File: src/rtl/johnson_pkg.sv
// rtl/johnson_pkg.sv - shared encodings and legal code table for the Johnson code monitor
package johnson_pkg;

    localparam int CODE_W = 4;
    localparam int NUM_PH = 8;

    typedef enum logic [1:0] {
        ST_IDLE  = 2'd0,
        ST_SYNC  = 2'd1,
        ST_LOCK  = 2'd2,
        ST_FAULT = 2'd3
    } state_t;

    // Position in this table is the phase index reported downstream.
    localparam logic [CODE_W-1:0] JC_TABLE [NUM_PH] = '{
        4'b0000, 4'b1000, 4'b1100, 4'b1110,
        4'b1111, 4'b0111, 4'b0011, 4'b0001
    };

endpackage

File: src/rtl/johnson_decode.sv
// rtl/johnson_decode.sv - combinational map from a Johnson code to {legal, phase index}
module johnson_decode
    import johnson_pkg::*;
(
    input  logic [CODE_W-1:0] code,
    output logic              legal,
    output logic [2:0]        idx
);

    always_comb begin
        legal = 1'b0;
        idx   = 3'd0;
        for (int i = 0; i < NUM_PH; i++) begin
            if (code == JC_TABLE[i]) begin
                legal = 1'b1;
                idx   = 3'(i);
            end
        end
    end

endmodule

File: src/rtl/johnson_monitor.sv
// rtl/johnson_monitor.sv - tracks a 4-bit Johnson counter, flags bad steps, counts revolutions and errors
module johnson_monitor
    import johnson_pkg::*;
#(
    parameter int REV_W = 8,
    parameter int ERR_W = 4
) (
    input  logic              clk,
    input  logic              rst,
    input  logic              en,
    input  logic [CODE_W-1:0] jc_in,
    input  logic              clr_cnt,
    output logic [7:0]        phase,
    output logic [2:0]        phase_idx,
    output logic              valid,
    output logic              locked,
    output logic              err,
    output logic [REV_W-1:0]  rev_count,
    output logic              rev_wrap,
    output logic [ERR_W-1:0]  err_count
);

    state_t     state, state_nxt;
    logic       dec_legal;
    logic [2:0] dec_idx;
    logic [2:0] idx_inc;
    logic       is_adv, is_hold;
    logic       err_evt, rev_evt;

    johnson_decode u_decode (
        .code  (jc_in),
        .legal (dec_legal),
        .idx   (dec_idx)
    );

    // phase_idx always holds the last legal index, so it is the step reference.
    assign idx_inc = phase_idx + 3'd1;
    assign is_adv  = (dec_idx == idx_inc);
    assign is_hold = (dec_idx == phase_idx);
    assign locked  = (state == ST_LOCK);

    always_comb begin
        state_nxt = state;
        err_evt   = 1'b0;
        rev_evt   = 1'b0;
        if (en) begin
            case (state)
                ST_IDLE: begin
                    if (dec_legal) begin
                        state_nxt = ST_SYNC;
                    end else begin
                        state_nxt = ST_FAULT;
                        err_evt   = 1'b1;
                    end
                end
                ST_SYNC: begin
                    if (dec_legal && is_adv) begin
                        state_nxt = ST_LOCK;
                    end else if (!(dec_legal && is_hold)) begin
                        state_nxt = ST_FAULT;
                        err_evt   = 1'b1;
                    end
                end
                ST_LOCK: begin
                    if (dec_legal && (is_adv || is_hold)) begin
                        rev_evt = is_adv && (phase_idx == 3'd7);
                    end else begin
                        state_nxt = ST_FAULT;
                        err_evt   = 1'b1;
                    end
                end
                ST_FAULT: begin
                    if (dec_legal) begin
                        state_nxt = ST_SYNC;
                    end else begin
                        err_evt = 1'b1;
                    end
                end
                default: state_nxt = ST_IDLE;
            endcase
        end
    end

    always_ff @(posedge clk) begin
        if (!rst) begin
            state     <= ST_IDLE;
            phase     <= 8'd0;
            phase_idx <= 3'd0;
            valid     <= 1'b0;
            err       <= 1'b0;
            rev_wrap  <= 1'b0;
            rev_count <= '0;
            err_count <= '0;
        end else begin
            state    <= state_nxt;
            err      <= err_evt;
            rev_wrap <= rev_evt && (&rev_count);
            if (en) begin
                valid <= dec_legal;
                if (dec_legal) begin
                    phase     <= 8'b1 << dec_idx;
                    phase_idx <= dec_idx;
                end
            end
            // Clearing wins over any increment in the same cycle; pulses still fire.
            if (clr_cnt) begin
                rev_count <= '0;
                err_count <= '0;
            end else begin
                if (rev_evt) begin
                    rev_count <= rev_count + 1'b1;
                end
                if (err_evt && !(&err_count)) begin
                    err_count <= err_count + 1'b1;
                end
            end
        end
    end

endmodule

File: config.mk
export PLATFORM = asap7
export DESIGN_NAME = johnson_monitor
export DESIGN_NICKNAME = d
export VERILOG_FILES = /design/src/rtl/johnson_pkg.sv /design/src/rtl/johnson_decode.sv /design/src/rtl/johnson_monitor.sv
export SDC_FILE = /design/constraint.sdc
export NUM_CORES = 1
export LEC_CHECK = 0
export ABC_AREA = 1
export BUFFER_PORTS_ARGS = -buffer_cell BUFx4_ASAP7_75t_R
export CAP_MARGIN = 20
export CORE_ASPECT_RATIO = 1.1
export CORE_MARGIN = 1.5
export CORE_UTILIZATION = 51
export CORNER = TC
export CTS_CLUSTER_SIZE = 12
export DETAILED_ROUTE_END_ITERATION = 6
export GPL_TIMING_DRIVEN = 0
export PLACE_DENSITY_LB_ADDON = 0.08
export SETUP_SLACK_MARGIN = 10.0
export SLEW_MARGIN = 20
export SYNTH_ARGS = -nofsm -noshare
export SYNTH_HDL_FRONTEND = slang
export SYNTH_HIERARCHICAL = 1
export SYNTH_MINIMUM_KEEP_SIZE = 0
export SYNTH_SLANG_ARGS = --single-unit
export TNS_END_PERCENT = 10
File: constraint.sdc
# times in ps, capacitances in fF
create_clock -name clk -period 280 [get_ports clk]
set_input_delay 28 -clock clk [delete_from_list [all_inputs] [get_ports clk]]
set_output_delay 28 -clock clk [all_outputs]
set_load 10 [all_outputs]
# Word-level counts from Yosys, hierarchy flattened
# Cells that the tools add are included.
# op_classes
n_addsub	3
n_eq_ne	16
shifts	1
magnitude_cmp	0
n_mul	0
n_mux	30
n_div	0
bitwise	1
reduce_logical	16
# op_table
op	n
2-to-1 mux 1 bit	17
equality test 4 bit, second input constant	4
2-to-1 mux 2 bit	7
2-to-1 mux 3 bit	4
adder 8 x 1 -> 8 bit, second input constant	1
case mux 2 bit (4 select lines)	1
AND reduction 4 bit	2
AND reduction 8 bit	1
left shift 1 x 3 -> 8 bit, first input constant	1
equality test 3 bit	2
logical AND 1 bit	6
adder 4 x 1 -> 4 bit, second input constant	1
equality test 2 bit, second input constant	2
equality test 4 x 1 -> 1 bit, second input constant	1
equality test 4 x 2 -> 1 bit, second input constant	1
equality test 4 x 3 -> 1 bit, second input constant	1
logical NOT 4 bit	1
!= test 2 bit, second input constant	2
OR reduction 2 bit	2
adder 3 x 1 -> 3 bit, second input constant	1
equality test 3 bit, second input constant	1
!= test 3 bit, second input constant	1
case mux 1 bit (3 select lines)	1
equality test 2 x 1 -> 1 bit, second input constant	1
other kinds (5)	5
# totals
latch_bits	0
out_inout_bits	27
input_bits	8
rom_bits	0
ramBits	0
register_bits	28
n_memories	0

# Logic depth before layout (Yosys ltp)
# depth
ltp_word	15
mapped_depth	13
depth_no_buf	13

# Hierarchy
# Netlist, hierarchy kept.
# modules_own_cells
mod	instances	area_per_inst_um2	seq_area_each_um2	cells_each
johnson_monitor	1	23.372	8.165	192
johnson_decode	1	1.866	0.000	21

# Least setup slack after synthesis
# Ideal clock, no wire load.
# synth_timing
path_kind	input-to-reg
from	input jc_in[2]
to	register rev_count[6]
path_slack_ps	-23.9
t_arrival_ps	283.3
path_stages	11
setup_time_ps	20.7
required_time_ps	259.3
path_cell_list	BUFx6f > OR3x1 > NAND2x1 > BUFx6f > XOR2x2 > OAI21x1 > NOR2x2 > NAND3x2 > NOR3x2 > AND2x2 > NOR2x2
# synth_rtl
element	line	text
start, declared	johnson_monitor.sv:11	input logic [CODE_W-1:0] jc_in,
equality test 4 bit	johnson_decode.sv:14	if (code == JC_TABLE[i]) begin
2-to-1 mux 2 bit (2 in a row)	johnson_decode.sv:14	
2-to-1 mux 3 bit (3 in a row)	johnson_decode.sv:14	
2-to-1 mux 3 bit (*)	johnson_decode.sv:14	
net dec_idx[1]	johnson_monitor.sv:25	logic [2:0] dec_idx;
equality test 3 bit, on equally long branches	johnson_monitor.sv:38, johnson_monitor.sv:39	
logical OR 1 bit	johnson_monitor.sv:65	if (dec_legal && (is_adv || is_hold)) begin
logical AND 1 bit	johnson_monitor.sv:65	
2-to-1 mux 1 bit (*)	johnson_monitor.sv:65	
2-to-1 mux 1 bit (*)	johnson_monitor.sv:47	case (state)
2-to-1 mux 1 bit (*)	johnson_monitor.sv:46	if (en) begin
end signal, assigned	johnson_monitor.sv:111	rev_count <= rev_count + 1'b1;
end, declared	johnson_monitor.sv:18	output logic [REV_W-1:0] rev_count,
# Mark *: on every way through the listed nets, which the timed path passes. The rest lies on a longest branch.
# A chain may end at the register's enable or synchronous reset.

# Final worst setup path
# layout_timing
from	register phase_idx[1]
to	register err_count[3]
# layout_via
elab_chain_len	8
# layout_rtl
element	line	text
start, declared	johnson_monitor.sv:14	output logic [2:0] phase_idx,
start signal, assigned	johnson_monitor.sv:102	phase_idx <= dec_idx;
adder 3 x 1 -> 3 bit	johnson_monitor.sv:37	assign idx_inc = phase_idx + 3'd1;
equality test 3 bit	johnson_monitor.sv:38	assign is_adv = (dec_idx == idx_inc);
logical OR 1 bit	johnson_monitor.sv:65	
logical AND 1 bit	johnson_monitor.sv:65	
2-to-1 mux 1 bit	johnson_monitor.sv:65	
case mux 1 bit (3 select lines) (*)	johnson_monitor.sv:47	
2-to-1 mux 1 bit (*)	johnson_monitor.sv:46	
logical AND 1 bit (*)	johnson_monitor.sv:113	if (err_evt && !(&err_count)) begin
end signal, assigned	johnson_monitor.sv:114	err_count <= err_count + 1'b1;
end, declared	johnson_monitor.sv:20	output logic [ERR_W-1:0] err_count
# Every way passes the cells marked *; elsewhere a longest branch is shown, timed or not.

==> insert_results.sql <==
INSERT INTO impl_metrics (metric_group, metric, value, unit) VALUES
('placement', 'place.port_buffers', '33', ''),
('clocking', 'clkLatencyLatePin', '53', 'ps'),
('clocking', 'htree_levels', '1', ''),
('setup_path', 'timing.critical_path.to', 'err_count[3]', ''),
('sta', 'tightestPinTransition', '80.47', 'ps'),
('sta', 'setup_viol', '0', ''),
('placement', 'last_weighted_congestion_value_of_the_routability_driven_placer', '0.5095', ''),
('sta', 'finClkSkew', '5.015', 'ps'),
('synthesis', 'yosys_most_used_dff', 'DFFHQNx1_ASAP7_75t_R', ''),
('route', 'avgViaCountPerCell', '5.624', ''),
('power_and_ir_drop', 'comb_power_share', '0.314', ''),
('sta', 'timing.final.hold_violations', '0', ''),
('power_and_ir_drop', 'cellInternalPower', '0.1658', 'mW'),
('synthesis', 'mappedNetlistArea', '25.24', 'sq um'),
('global_routing', 'first_global_vias', '1660', ''),
('synthesis', 'postSynthNetCount', '221', ''),
('cells_and_area', 'area_growth', '24.78', '%'),
('die', 'ioPinCount', '35', ''),
('cells_and_area', 'diodes', '0', ''),
('setup_path', 'kind_of_launch_point_of_the_worst_setup_path', 'flop', ''),
('setup_path', 'cp_max_fo', '5', ''),
('setup_path', 'reg2reg_from', 'phase_idx[1]', ''),
('route', 'detail_route.iter0.violations', '9', ''),
('clocking', 'worst_setup_hold_path_clk_slew', '48', 'ps'),
('route', 'detail_route.wl_per_cell', '1.318', 'um'),
('flow_run', 'max-cap-violations', '0', ''),
('synthesis', 'instance_count_of_the_mapped_netlist', '213', ''),
('sta', 'final.period_utilization', '0.9406', ''),
('die', 'rows', '26', ''),
('power_and_ir_drop', 'power', '0.2560', 'mW'),
('die', 'die_y', '10.38', 'um'),
('route', 'wl', '410', 'um'),
('die', 'die_area', '100.7', 'sq um'),
('power_and_ir_drop', 'power.sequential.fraction', '0.493', ''),
('run_status', 'run_status', 'finished, final reports clean', ''),
('sta', 'timing.max_slew.rel_slack', '0.7485', ''),
('power_and_ir_drop', 'power.density_cell_area', '8129', 'nW/um^2'),
('sta', 'fin_hold_ws', '7.405', 'ps'),
('setup_path', 'worstRegToRegCells', '8', ''),
('sta', 'slew_viol_final', '0', ''),
('setup_path', 'critical_path_class', 'flop to flop', ''),
('clocking', 'cts.path.max_buffers', '2', ''),
('power_and_ir_drop', 'cellLeakagePower', '29.88', 'nW'),
('power_and_ir_drop', 'p_sw_frac', '0.3522', ''),
('cells_and_area', 'layout.cells.most_common', 'INVx1_ASAP7_75t_R', ''),
('power_and_ir_drop', 'power.clock.fraction', '0.193', ''),
('die', 'initial_utilization', '0.5413', ''),
('synthesis', 'yosys_warnings', '33', ''),
('sta', 'time_the_final_worst_path_needs_with_i_o_delays_and_setup', '263.4', 'ps'),
('synthesis', 'synthArstFlopShare', '0', ''),
('global_routing', 'global_route_total_overflow', '0', ''),
('power_and_ir_drop', 'total_switching_power', '0.09016', 'mW'),
('cells_and_area', 'final_cell_mix', 'INVx1_ASAP7_75t_R (43), BUFx4_ASAP7_75t_R (33), DFFHQNx1_ASAP7_75t_R (28)', ''),
('clocking', 'cts-hold-fix-buffers', '0', ''),
('placement', 'detailedPlacementHpwl', '329.5', 'um'),
('route', 'drtAntennaViolNets', '0', ''),
('global_routing', 'grt_max_degree', '17', ''),
('route', 'detail_route.first_pass.iterations', '2', ''),
('die', 'placeableCoreArea', '46.63', 'sq um'),
('synthesis', 'ys_seq_elements', '28', ''),
('cells_and_area', 'fin_nets', '268', ''),
('synthesis', 'synth_sequential_area_ratio', '0.3235', ''),
('synthesis', 'synth_cell_type_count', '26', ''),
('route', 'dr_total_vias', '1749', ''),
('clocking', 'cts_root_buffer', 'BUFx2_ASAP7_75t_R', ''),
('setup_path', 'required', '319', 'ps'),
('sta', 'rsz0062_at_grt', 'true', ''),
('power_and_ir_drop', 'ir_drop', '2.345', 'mV'),
('clocking', 'cts_buffers', '3', ''),
('setup_path', 'critical_path.reg2reg.endpoint', 'err_count[3]', ''),
('sta', 'max_freq', '3.797', 'GHz'),
('cells_and_area', 'drive_gt1_frac', '0.3668', ''),
('setup_path', 'critPathArrivalTime', '303', 'ps'),
('die', 'die_x', '9.707', 'um'),
('clocking', 'cts_tree', 'done', ''),
('global_routing', 'grt_pass1_wl', '696', 'um'),
('setup_path', 'worst_setup_path_end_kind', 'flop', ''),
('route', 'post-route-drc-count', '0', ''),
('setup_path', 'reg2reg_setup_slack', '17', 'ps'),
('worst_hold_path', 'hold_path.class', 'input pin to flop', ''),
('global_routing', 'track_usage', '0.05038', ''),
('clocking', 'clock_sink_count', '28', ''),
('setup_path', 'worstSetupStartpoint', 'phase_idx[1]', ''),
('synthesis', 'post_synth.cell_area_avg', '0.1185', 'sq um');
[registers in the layout (all words and copies together) (netlist names)]
register,cells
rev_wrap,1
valid,1
err_count,4
phase,8
phase_idx,3
rev_count,8
err,1
state,2
[power groups by stage]
stage                     Sequential, mW  Combinational, mW  Clock [mW]
after CTS                          0.126             0.0745      0.0507
final                              0.126             0.0803      0.0495
after global routing               0.126             0.0837      0.0537
after global placement             0.132             0.0741           0
after detailed placement           0.132             0.0743           0
after floorplan                    0.131             0.0611           0
[logic make-up after synthesis]
group / count (synthesis) / synth area share
AOI/OAI and AO/OA: 46 / 0.1993
xor gates and xnor gates: 9 / 0.05777
buffers and inverters: 51 / 0.1005
DFF: 28 / 0.3235
and+or+nand+nor: 79 / 0.3189
[worst min-delay path by stage]
stage	start	end	slack (ps)	depth (start not counted)
after floorplan	rst	state[0]	45	2
after global placement	rev_count[1]	rev_count[1]	64	1
after detailed placement	rev_count[1]	rev_count[1]	65	1
after CTS	rst	phase_idx[1]	6	3
after global routing	rst	phase_idx[1]	5	3
final	rst	phase_idx[1]	7	3
[synth_stat cells (4+ instances only)]
cell                  count  area [sq um]
NAND3x1_ASAP7_75t_R       4        0.6415
AO21x1_ASAP7_75t_R        8        0.6998
AO32x1_ASAP7_75t_R        8        0.9331
NOR2x2_ASAP7_75t_R        5        0.7290
NOR2x1_ASAP7_75t_R       25         2.187
INVx1_ASAP7_75t_R        46         2.012
NAND2x1_ASAP7_75t_R      19         1.662
OA21x2_ASAP7_75t_R        7        0.7144
DFFHQNx1_ASAP7_75t_R     28         8.165
AOI21x1_ASAP7_75t_R      12         1.400
XOR2x2_ASAP7_75t_R        8         1.283
AND2x2_ASAP7_75t_R       14         1.225
AND3x1_ASAP7_75t_R        6        0.5249
OAI21x1_ASAP7_75t_R      10         1.166
[per-stage QoR]
| stage | utilization | TNS, ps | worst slack, ps | cell area (sq um) | cells |
|---|---|---|---|---|---|
| 6_report | 0.6754 | 0 | 16.62 | 31.49 | 311 |
| 5_1_grt | 0.6754 | 0 | 8.508 | 31.49 | 311 |
| 4_1_cts | 0.6585 | 0 | 6.697 | 30.71 | 304 |
| 3_5_place_dp | 0.6473 | -666.4 | -60.01 | 30.18 | 298 |
| 2_1_floorplan | - | -129.5 | -23.65 | 25.30 | 213 |
| 3_3_place_gp | 0.6473 | -646.7 | -58.93 | 30.18 | 298 |
[per-layer routing]
layer	wire [um]	GRT usage	vias up
M7	0	0	-
M6	0	0	0
M5	12	0.01512	0
M4	28	0.02319	20
M3	204	0.1005	60
M2	165	0.1056	915
M1	-	-	754
[critical path, stage by stage, from the launching register on]
cell and delay (ps):
DFFHQNx1_ASAP7_75t_R 78, XNOR2x1_ASAP7_75t_R 36, NOR2x2_ASAP7_75t_R 23, INVx2_ASAP7_75t_R 14
NOR2x1_ASAP7_75t_R 15, AOI21x1_ASAP7_75t_R 17, OAI21x1_ASAP7_75t_R 24, OA21x2_ASAP7_75t_R 31
NOR2x1_ASAP7_75t_R 9
[layout make-up]
type / instances / area (sq um)
multi-input cells: 134 / 14.73
plain buffers: 3 / 0.3645
clock buffers: 3 / 0.2187
inverters: 48 / 2.216
repair buffers: 42 / 4.214
well taps: 52 / 1.516
flip-flops and latches: 28 / 8.165
clock inverters: 1 / 0.07290
fillers: 281 / 15.13
[what timing repair did]
action | in CTS | in global routing
endpoints found under the hold margin | 0 | 0
resized for setup | 0 | 6
setup buffers | 2 | 7
pin swaps | 1 | 10
setup endpoints to repair | 3 | 11
No activity file was read; power rests on OpenSTA's default activity.
